`config.mk`:
```
export PLATFORM = asap7
export DESIGN_NAME = stopwatch_ctrl
export DESIGN_NICKNAME = d
export VERILOG_FILES = /design/src/rtl/stopwatch_ctrl.sv
export SDC_FILE = /design/constraint.sdc
export NUM_CORES = 1
export LEC_CHECK = 0
export ABC_AREA = 1
export BUFFER_PORTS_ARGS = -buffer_cell BUFx4_ASAP7_75t_R
export CAP_MARGIN = 20
export CORE_AREA = 1.2 1.2 14.6 14.8
export CORNER = WC
export CTS_BUF_LIST = BUFx8_ASAP7_75t_R
export DETAILED_ROUTE_END_ITERATION = 16
export DIE_AREA = 0 0 15.8 16
export PLACE_DENSITY_LB_ADDON = 0.1
export SETUP_SLACK_MARGIN = 30.0
export SKIP_LAST_GASP = 1
export SLEW_MARGIN = 20
export SYNTH_ARGS = -nofsm -noshare
export SYNTH_HDL_FRONTEND = slang
export SYNTH_SLANG_ARGS = --single-unit
```
`constraint.sdc`:
```
# times in ps, capacitances in fF
create_clock -name clk -period 455 [get_ports clk]
set_clock_uncertainty 20 [all_clocks]
set_input_delay 91 -clock clk [delete_from_list [all_inputs] [get_ports clk]]
set_output_delay 91 -clock clk [all_outputs]
set_load 1 [all_outputs]
```
`src/rtl/stopwatch_ctrl.sv`:
```
// ============================================================================
// Module   : stopwatch_ctrl
// Brief    : Button debounce and Start/Pause/Lap/Done control for the 4-digit
//            BCD stopwatch. Define STOPWATCH_LAP_EN to build the lap feature.
// Revision : 1.0
// ============================================================================
`default_nettype none

module stopwatch_ctrl #(
    parameter int TICK_DIV  = 10_000_000,
    parameter int DB_CYCLES = 1_000_000
) (
    input  logic       clk,
    input  logic       reset_n,
    input  logic       btn_start,
    input  logic       btn_lap,
    input  logic       btn_clr,
    input  logic       count_max,
    output logic       tick,
    output logic       clear,
    output logic       running,
    output logic       lap_hold,
    output logic [2:0] state
);

    localparam int DIV_W = $clog2(TICK_DIV);
    localparam int DB_W  = (DB_CYCLES > 1) ? $clog2(DB_CYCLES) : 1;

    localparam logic [DIV_W-1:0] DIV_LAST = DIV_W'(TICK_DIV - 1);
    localparam logic [DB_W-1:0]  DB_LAST  = DB_W'(DB_CYCLES - 1);

    localparam logic [2:0] S_IDLE  = 3'd0;
    localparam logic [2:0] S_RUN   = 3'd1;
    localparam logic [2:0] S_PAUSE = 3'd2;
    localparam logic [2:0] S_LAP   = 3'd3;
    localparam logic [2:0] S_DONE  = 3'd4;

    // Bit order: [0]=start, [1]=lap, [2]=clr
`ifdef STOPWATCH_LAP_EN
    localparam logic [2:0] BTN_EN = 3'b111;
`else
    localparam logic [2:0] BTN_EN = 3'b101;
`endif

    logic [2:0] btn_raw;
    logic [2:0] press;

    assign btn_raw = {btn_clr, btn_lap, btn_start};

    generate
        for (genvar i = 0; i < 3; i++) begin : g_btn
            if (BTN_EN[i]) begin : g_on
                logic            sync1;
                logic            sync2;
                logic            level;
                logic            level_d;
                logic [DB_W-1:0] db_cnt;

                // Level is accepted only after DB_CYCLES consecutive mismatches.
                always_ff @(posedge clk) begin
                    if (!reset_n) begin
                        sync1   <= 1'b0;
                        sync2   <= 1'b0;
                        level   <= 1'b0;
                        level_d <= 1'b0;
                        db_cnt  <= '0;
                    end else begin
                        sync1   <= btn_raw[i];
                        sync2   <= sync1;
                        level_d <= level;
                        if (sync2 == level) begin
                            db_cnt <= '0;
                        end else if (db_cnt == DB_LAST) begin
                            level  <= sync2;
                            db_cnt <= '0;
                        end else begin
                            db_cnt <= db_cnt + 1'b1;
                        end
                    end
                end

                assign press[i] = level & ~level_d;
            end else begin : g_off
                logic unused_raw;
                assign unused_raw = btn_raw[i];
                assign press[i]   = 1'b0;
            end
        end
    endgenerate

    logic             do_clr;
    logic             do_start;
    logic             do_lap;
    logic             counting;
    logic             wrap;
    logic             auto_stop;
    logic [2:0]       next_state;
    logic             next_clear;
    logic [DIV_W-1:0] div;
    logic [DIV_W-1:0] div_next;

    assign do_clr    = press[2];
    assign do_start  = press[0] & ~press[2];
    assign do_lap    = press[1] & ~press[0] & ~press[2];
    assign counting  = (state == S_RUN) || (state == S_LAP);
    assign wrap      = counting && (div == DIV_LAST);
    assign auto_stop = wrap && count_max;

    // Auto-stop outranks any press landing in the same cycle.
    always_comb begin
        next_state = state;
        next_clear = 1'b0;
        case (state)
            S_IDLE: begin
                if (do_clr) begin
                    next_clear = 1'b1;
                end else if (do_start) begin
                    next_state = S_RUN;
                end
            end
            S_RUN: begin
                if (auto_stop)     next_state = S_DONE;
                else if (do_start) next_state = S_PAUSE;
                else if (do_lap)   next_state = S_LAP;
            end
            S_PAUSE: begin
                if (do_clr) begin
                    next_state = S_IDLE;
                    next_clear = 1'b1;
                end else if (do_start) begin
                    next_state = S_RUN;
                end
            end
            S_LAP: begin
                if (auto_stop)     next_state = S_DONE;
                else if (do_start) next_state = S_PAUSE;
                else if (do_lap)   next_state = S_RUN;
            end
            S_DONE: begin
                if (do_clr) begin
                    next_state = S_IDLE;
                    next_clear = 1'b1;
                end
            end
            default: next_state = S_IDLE;
        endcase
    end

    always_comb begin
        div_next = '0;
        if (counting) begin
            div_next = wrap ? '0 : div + 1'b1;
        end else if (state == S_PAUSE) begin
            div_next = div;
        end
    end

    always_ff @(posedge clk) begin
        if (!reset_n) begin
            state   <= S_IDLE;
            div     <= '0;
            tick    <= 1'b0;
            clear   <= 1'b0;
            running <= 1'b0;
        end else begin
            state   <= next_state;
            div     <= div_next;
            tick    <= wrap & ~count_max;
            clear   <= next_clear;
            running <= (next_state == S_RUN) || (next_state == S_LAP);
        end
    end

`ifdef STOPWATCH_LAP_EN
    always_ff @(posedge clk) begin
        if (!reset_n) begin
            lap_hold <= 1'b0;
        end else begin
            lap_hold <= (next_state == S_LAP);
        end
    end
`else
    assign lap_hold = 1'b0;
`endif

endmodule

`default_nettype wire

```
==> flow_summary.toml, run 1 <==
[min_path]
min_path_type = "in2reg"
hold_depth = 2
hold_end = "g_btn[0].g_on.sync1"
hold_start = "btn_start"

[grt]
grt_first_pass_wirelength_mm = 1.66
grt_overflow_total = 0
grt_start_max_net_pins = 21
track_usage = 0.0507
grt_pass1_vias = 3688

[synthesis]
synth_flop_cell = "DFFHQNx1"
ys_types = 35
yosys_warnings = 1
yosys_register_bits = 77
yosysSeqAreaShare = 0.356
synth_area_leaders = "DFFHQNx1, NAND2x1, NOR2x1, INVx1, AOI21x1"
netlist_area_sq_um = 63.0
netlist.area_leader.share = 0.356
synth_top_area_cell = "DFFHQNx1"
synth_nets = 519
syn_area_per_cell_sq_um = 0.123
synth_cells = 513
synthArstFlopShare = 0

[worst_setup_path]
crit_type = "reg2reg"
worstReg2RegStart = "div[1]"
crit_chain = "NOR2x2 > NAND2x2 > NOR2x2 > NAND2x1 > NOR2x1 > XOR2x2 > AND2x2"
worst-path-buf-inv = 0
critPathSlowestCell = "DFFHQNx1"
worstPathMaxFanout = 7
cp.depth = 7
reg2reg_depth = 7
cpMostUsedCell = "NOR2x2"
reg2reg_to = "div[12]"
end_kind = "flip-flop"
worstPathRequired_ps = 493
max_stage_delay_ps = 100
startpoint_type = "flip-flop"
rrSetupSlack_ps = 44
crit_family = "simple AND/OR/NAND/NOR gates"
cp.arrival_ps = 449

[sta]
setup_viol = 0
max_freq_mhz = 2430
rsz0062_at_grt = "no"
finalMaxSlewViolations = 0
fin_crit_ps = 411
tightest_slew_ps = 98.3
tns_ps = 0
min_period_over_period = 0.903
hold_viol_final = 0
slew_headroom = 0.693

[status]
status = "complete, no violations"

[route]
dr.max_layer_used = "M5"
drt_iter0_markers = 36
via_per_inst = 5.84
wl_m4_um = 45
wl_per_cell_um = 1.53
drcViolationCount = 0
wl_m3_um = 459
wl_um = 990
num_vias = 3787
wl_m2_um = 467
dr.pass1.iters = 2
ant_nets = 0

[clocking]
clk_path_buf_depth = 2
clkLatencyLatePin_ps = 78
clock_sinks = 77
clk_pin_slew_ps = 27
hold_buffers = 0
tritoncts = "done"
cts_root_buf = "BUFx8"
h-tree-depth = 3
numCtsBuffers = 9

[pwr]
comb_power_share = 0.022
total_power_mw = 0.293
leakage_nw = 878
seqPwrFrac = 0.541
switching_share = 0.229
power.density_nw_per_um2 = 4170
intPower_mw = 0.225
pwr-share-clk = 0.437
peakVddDrop_mv = 1.84
power.switching_mw = 0.0673

[floorplanning]
dieArea_sq_um = 253
die_w_um = 15.8
start_util = 0.357
core_sq_um = 176
num_io_pins = 13
num_rows = 49
die_h_um = 16

[place]
portBuffers = 10
dp_cells = 626
gp_congestion = 0.544
place_hpwl_um = 766

[layout]
final_common_cell = "DFFHQNx1"
fin_util = 0.398
finalNonFillerCells = 649
fin_nets = 552
drive_above_1_share = 0.249
n_antenna_cell = 0
area_growth_pct = 11.5
final_cell_mix = "DFFHQNx1, INVx1, NAND2x1, NOR2x1, AND3x1"

[flow_run]
drv_cap = 0
repair_timing:
| action | 4_1_cts | 5_1_grt |
|---|---|---|
| setup buffers | 0 | 7 |
| setup endpoints to repair | 0 | 31 |
| resized for setup | 0 | 2 |
worst max-delay path by stage:
stage | end | start | slack (ps)
after global routing | div[9] | div[0] | 30
final | div[12] | div[1] | 44
after detailed placement | div[12] | div[1] | 34
after CTS | div[12] | div[1] | 34
after floorplan | g_btn[2].g_on.db_cnt[12] | g_btn[2].g_on.db_cnt[2] | 42
after global placement | div[12] | div[1] | 37
cell usage after synthesis, drive strengths merged, types with 2 or more instances:
| cell | number |
|---|---|
| AND2 | 30 |
| INV | 78 |
| OR3 | 14 |
| AOI21 | 21 |
| OA211 | 4 |
| AO22 | 2 |
| OAI21 | 21 |
| DFFHQN | 77 |
| OA21 | 13 |
| AND4 | 9 |
| XNOR2 | 6 |
| XOR2 | 6 |
| NOR3 | 6 |
| NOR2 | 73 |
| AOI221 | 2 |
| BUF | 15 |
| OAI22 | 2 |
| NAND3 | 10 |
| AO21 | 11 |
| NAND2 | 74 |
| AND3 | 32 |
| OR2 | 3 |
through the flow:
step	hold WS (ps)	cell area [sq um]	setup WS, ps
6_report	33.4	70.3	44.2
5_1_grt	27.8	70.3	29.9
4_1_cts	29.1	69.7	33.8
3_5_place_dp	53.4	67.3	33.9
3_3_place_gp	52.7	67.3	37.3
2_1_floorplan	51.7	63.0	41.9
metal layers:
metal,up-vias,global-route usage
M7,-,0
M6,0,0
M5,0,0.0147
M4,11,0.0182
M3,70,0.0945
M2,2020,0.120
M1,1686,-
flip-flops by register name (all words and copies together) (netlist names):
signal	count
state	3
g_btn.g_on.level_d	2
g_btn.g_on.sync1	2
clear	1
g_btn.g_on.sync2	2
g_btn.g_on.level	2
tick	1
g_btn.g_on.db_cnt	40
div	24
logic make-up (layout without fill, tap and decap cells):
| group | Yosys count | after routing | synth area share |
|---|---|---|---|
| other cells | 1 | 1 | 0.000694 |
| xor+xnor | 12 | 12 | 0.0305 |
| buf+inv | 93 | 131 | 0.0754 |
| simple gates | 252 | 252 | 0.396 |
| compound gates | 78 | 78 | 0.141 |
| flops | 77 | 77 | 0.356 |
layout make-up:
class,count,area (sq um)
well taps,98,2.86
clock buffers,10,1.75
multi-input cells,342,35.9
tie cells,1,0.0437
fillers,869,106
flip-flops and latches,77,22.5
inverters,78,3.51
repair buffers,37,3.21
clock inverters,6,0.583
power groups by stage:
| stage | Sequential (mW) | Combinational [mW] | Clock [mW] |
|---|---|---|---|
| 2_1_floorplan | 0.164 | 0.00480 | 0 |
| 3_3_place_gp | 0.164 | 0.00635 | 0 |
| 3_5_place_dp | 0.164 | 0.00637 | 0 |
| 4_1_cts | 0.159 | 0.00639 | 0.132 |
| 5_1_grt | 0.159 | 0.00678 | 0.136 |
| 6_report | 0.159 | 0.00640 | 0.128 |
No activity file was read; power rests on OpenSTA's default activity.
==> run 2, diff against run 1 <==
CORE_AREA = 1.2 1.2 12.6 12.8   (was 1.2 1.2 14.6 14.8)
DIE_AREA = 0 0 13.8 14   (was 0 0 15.8 16)
==> flow_summary.toml, run 2 (synthesis gave the netlist of run 1 again) <==
[worst_setup_path]
reg2reg_to = "div[12]"
cp.arrival_ps = 444
worstPathRequired_ps = 493
worstReg2RegStart = "div[1]"
worstPathMaxFanout = 6
crit_type = "reg2reg"
end_kind = "flip-flop"
startpoint_type = "flip-flop"
reg2reg_depth = 7
rrSetupSlack_ps = 49

[grt]
grt_start_max_net_pins = 21
grt_overflow_total = 0
grt_first_pass_wirelength_mm = 1.63
track_usage = 0.0640
grt_pass1_vias = 3747

[layout]
regMostFlops = "g_btn.g_on.db_cnt"
final_common_cell = "DFFHQNx1"
fillers = 706
largestRegisters = "g_btn.g_on.db_cnt: 40 flops, div: 24 flops, state: 3 flops"
fin_nets = 547
drive_above_1_share = 0.242
largest_register_ffs = 40
area_growth_pct = 9.93
final_cell_mix = "DFFHQNx1, INVx1, NAND2x1, NOR2x1"
n_antenna_cell = 0
fin_util = 0.539

[sta]
hold_viol_final = 0
finalMaxSlewViolations = 0
max_freq_mhz = 2460
tns_ps = 0
slew_headroom = 0.694
setup_viol = 0
tightest_slew_ps = 97.8
min_period_over_period = 0.893
timing.final.ws_setup_ps = 48.9
fin_crit_ps = 406
rsz0062_at_grt = "no"

[route]
dr.pass1.iters = 2
via_per_inst = 6.14
drcViolationCount = 0
wl_per_cell_um = 1.50
ant_nets = 0
dr.max_layer_used = "M5"
num_vias = 3861
wl_m2_um = 415
drt_iter0_markers = 55
wl_m3_um = 467
wl_m4_um = 35
wl_um = 942

[clocking]
tritoncts = "done"
clkLatencyLatePin_ps = 76
hold_buffers = 0
numCtsBuffers = 9
clock_sinks = 77
h-tree-depth = 3
clk_path_buf_depth = 2
clk_pin_slew_ps = 24
cts_root_buf = "BUFx8"

[floorplanning]
start_util = 0.490
dieArea_sq_um = 193
die_h_um = 14
num_io_pins = 13
die_w_um = 13.8
core_sq_um = 129
num_rows = 42

[pwr]
peakVddDrop_mv = 1.86
leakage_nw = 862
power.density_nw_per_um2 = 4130
total_power_mw = 0.286

[min_path]
hold_end = "g_btn[2].g_on.sync1"
hold_depth = 2
min_path_type = "in2reg"
hold_start = "btn_clr"

[status]
status = "complete, no violations"

[place]
gp_congestion = 0.532
place_hpwl_um = 718
portBuffers = 10
dp_slack_ps = 24.3

[flow_run]
drv_cap = 0
run 2: changes by cell type in the layout (fill, tap and decap cells not counted), sizes merged:
cell  delta
INV      -2
BUF      -4
run 2: worst max-delay path by stage:
| stage | start | end | slack [ps] | cells after the start |
|---|---|---|---|---|
| floorplan | g_btn[2].g_on.db_cnt[2] | g_btn[2].g_on.db_cnt[12] | 42 | 7 |
| global route | g_btn[0].g_on.db_cnt[2] | g_btn[0].g_on.db_cnt[17] | 30 | 8 |
| finish | div[1] | div[12] | 49 | 7 |
| detailed placement | div[1] | div[20] | 24 | 7 |
| global placement | div[1] | div[20] | 25 | 7 |
| CTS | div[1] | div[12] | 35 | 7 |
run 2: critical path, cell delays in order (launching register included):
cell,delay [ps]
DFFHQNx1,99
NOR2x2,33
NAND2x2,44
NOR2x2,41
NAND2x1,43
NOR2x1,26
XOR2x2,50
AND2x2,28
run 2: power breakdown:
group / internal, mW / switching, mW
Clock: 0.0664 / 0.0547
Combinational: 0.00227 / 0.00335
Sequential: 0.158 / 0.000362
run 2: timing repair:
item                                    CTS  global route
endpoints found under the setup margin    6            25
hold endpoints to repair                  0             0
pin swaps                                 1             3
gates resized for setup                   0             3
gates cloned                              0             0
setup buffers                             2             4
run 2: layout make-up:
| cell class | instances | area [sq um] | share of cell area |
|---|---|---|---|
| Timing Repair Buffer | 32 | 2.77 | 0.0400 |
| Tap cell | 84 | 2.45 | 0.0354 |
| Clock buffer | 11 | 1.92 | 0.0278 |
| Inverter | 78 | 3.51 | 0.0507 |
| Multi-Input combinational cell | 342 | 35.8 | 0.517 |
| Clock inverter | 4 | 0.277 | 0.00400 |
| Sequential cell | 77 | 22.5 | 0.324 |
| Tie cell | 1 | 0.0437 | 0.000631 |
run 2: stage by stage:
step	instances	hold slack, ps	area [sq um]
2_1_floorplan	513	51.7	63.0
3_5_place_dp	608	53.3	66.5
6_report	629	37.2	69.3
4_1_cts	625	35.3	68.9
3_3_place_gp	608	52.1	66.5
5_1_grt	629	32.5	69.3
run 2: routing by layer:
layer / vias up / track usage
M1: 1675 / -
M2: 2090 / 0.145
M3: 76 / 0.129
M5: 0 / 0.0234
M6: 0 / 0
M7: - / 0
M4: 20 / 0.0146
==> run 3, diff against run 2 <==
CORE_AREA = 2.5 2.5 13.9 14.1   (was 1.2 1.2 12.6 12.8)
DIE_AREA = 0 0 16.4 16.6   (was 0 0 13.8 14)
==> flow_summary.toml, run 3 (synthesis gave the netlist of run 1 again) <==
[status]
status = "complete, no violations"

[route]
wl_per_cell_um = 1.55
wl_m3_um = 479
num_vias = 3896
wl_um = 979
drcViolationCount = 0
wl_m2_um = 428
via_per_inst = 6.16
wl_m4_um = 47
ant_nets = 0
drt_iter0_markers = 78
dr.pass1.iters = 4

[layout]
fin_util = 0.540
drive_above_1_share = 0.245
largest_register_ffs = 40
area_growth_pct = 10.3
final_cell_mix = "DFFHQNx1, INVx1, NAND2x1, NOR2x1"
finalNonFillerCells = 632
final_common_cell = "DFFHQNx1"
fin_nets = 550
regMostFlops = "g_btn.g_on.db_cnt"
n_antenna_cell = 0
fillers = 719
largestRegisters = "g_btn.g_on.db_cnt: 40 flops, div: 24 flops, state: 3 flops"
final_area_sq_um = 69.5

[worst_setup_path]
cp.arrival_ps = 294
end_kind = "primary output"
crit_family = "buffers and inverters"
worst-path-buf-inv = 3
worstPathMaxFanout = 4
worstPathRequired_ps = 344
startpoint_type = "flip-flop"
critPathSlowestCell = "DFFHQNx1"
crit_type = "reg2out"
crit_chain = "BUFx2 > INVx1 > BUFx4"
max_stage_delay_ps = 98

[sta]
tightest_slew_ps = 98.0
fin_hold_ws_ps = 36.3
rsz0062_at_grt = "no"
finalMaxSlewViolations = 0
setup_viol = 0
max_freq_mhz = 2470
slew_headroom = 0.694
tns_ps = 0
min_period_over_period = 0.890
fin_crit_ps = 405
hold_viol_final = 0

[pwr]
power.density_nw_per_um2 = 4150
leakage_nw = 868
peakVddDrop_mv = 1.82

[clocking]
tritoncts = "done"
hold_buffers = 0
h-tree-depth = 3
clk_pin_slew_ps = 23
clock_sinks = 77
clkLatencyLatePin_ps = 76
numCtsBuffers = 9
cts_root_buf = "BUFx8"
clk_path_buf_depth = 2

[grt]
track_usage = 0.0462
grt_first_pass_wirelength_mm = 1.68
grt_overflow_total = 0
grt_pass1_vias = 3761
grt_start_max_net_pins = 19

[place]
place_area_sq_um = 67.0
portBuffers = 10
dp_cells = 614
place_hpwl_um = 758
gp_congestion = 0.508

[floorplanning]
num_rows = 42
die_h_um = 16.6
core_sq_um = 129
num_io_pins = 13
dieArea_sq_um = 272
start_util = 0.490
die_w_um = 16.4

[flow_run]
drv_cap = 0

[min_path]
min_path_type = "in2reg"
## run 3: changes by cell type in the layout (fill, tap and decap cells not counted)
cell | previous run | this run
BUFx5 | 2 | 1
BUFx6f | 0 | 1
INVx2 | 5 | 3
BUFx3 | 1 | 2
BUFx2 | 18 | 21
BUFx4f | 1 | 0
INVx1 | 73 | 74
INVx4 | 1 | 0
INVx5 | 0 | 1
INVx3 | 3 | 4
## run 3: through the flow
stage	total power, mW	setup slack, ps
2_1_floorplan	0.169	41.9
3_3_place_gp	0.171	35.7
3_5_place_dp	0.171	35.7
4_1_cts	0.291	34.9
5_1_grt	0.297	31.1
6_report	0.288	49.9
## run 3: metal layers
layer	vias to the layer above	GRT usage	part of all wire
M7	-	0	0
M6	0	0	0
M5	0	0.0155	0.023
M4	22	0.0133	0.048
M3	97	0.0898	0.49
M2	2096	0.106	0.44
M1	1681	-	-
## run 3: final timing paths
check | startpoint | to | slack [ps] | cells past startpoint
max | state[0] | state[0] | 50 | 3
min | btn_clr | g_btn[2].g_on.sync1 | 36 | 2
max reg2reg | g_btn[2].g_on.db_cnt[2] | g_btn[2].g_on.db_cnt[17] | 50 | 7
min reg2reg | g_btn[0].g_on.sync1 | g_btn[0].g_on.sync2 | 52 | 1
## run 3: worst reg2reg max path, stage by stage, from the launching register on
cell,delay (ps)
DFFHQNx1,101
NOR2x2,31
AND2x4,40
NAND3x2,38
NOR2x1,46
NAND2x1,57
OA21x2,52
NOR2x1,14
## run 3: timing repair
| action | in CTS | in global routing |
|---|---|---|
| endpoints found under the setup margin | 0 | 10 |
| resized for setup | 0 | 2 |
| setup buffers | 0 | 3 |
## run 3: where the power goes
group | switching [mW] | internal (mW)
logic | 0.00337 | 0.00233
clock network | 0.0560 | 0.0668
registers | 0.000361 | 0.158
## run 3: area by class of cell
| class | instances | area (sq um) | area share |
|---|---|---|---|
| well taps | 84 | 2.45 | 0.0352 |
| clock buffers | 11 | 1.92 | 0.0277 |
| repair buffers | 35 | 2.99 | 0.0430 |
| flip-flops and latches | 77 | 22.5 | 0.323 |
| tie cells | 1 | 0.0437 | 0.000629 |
| clock inverters | 4 | 0.292 | 0.00420 |
| multi-input cells | 342 | 35.8 | 0.516 |
| inverters | 78 | 3.51 | 0.0506 |
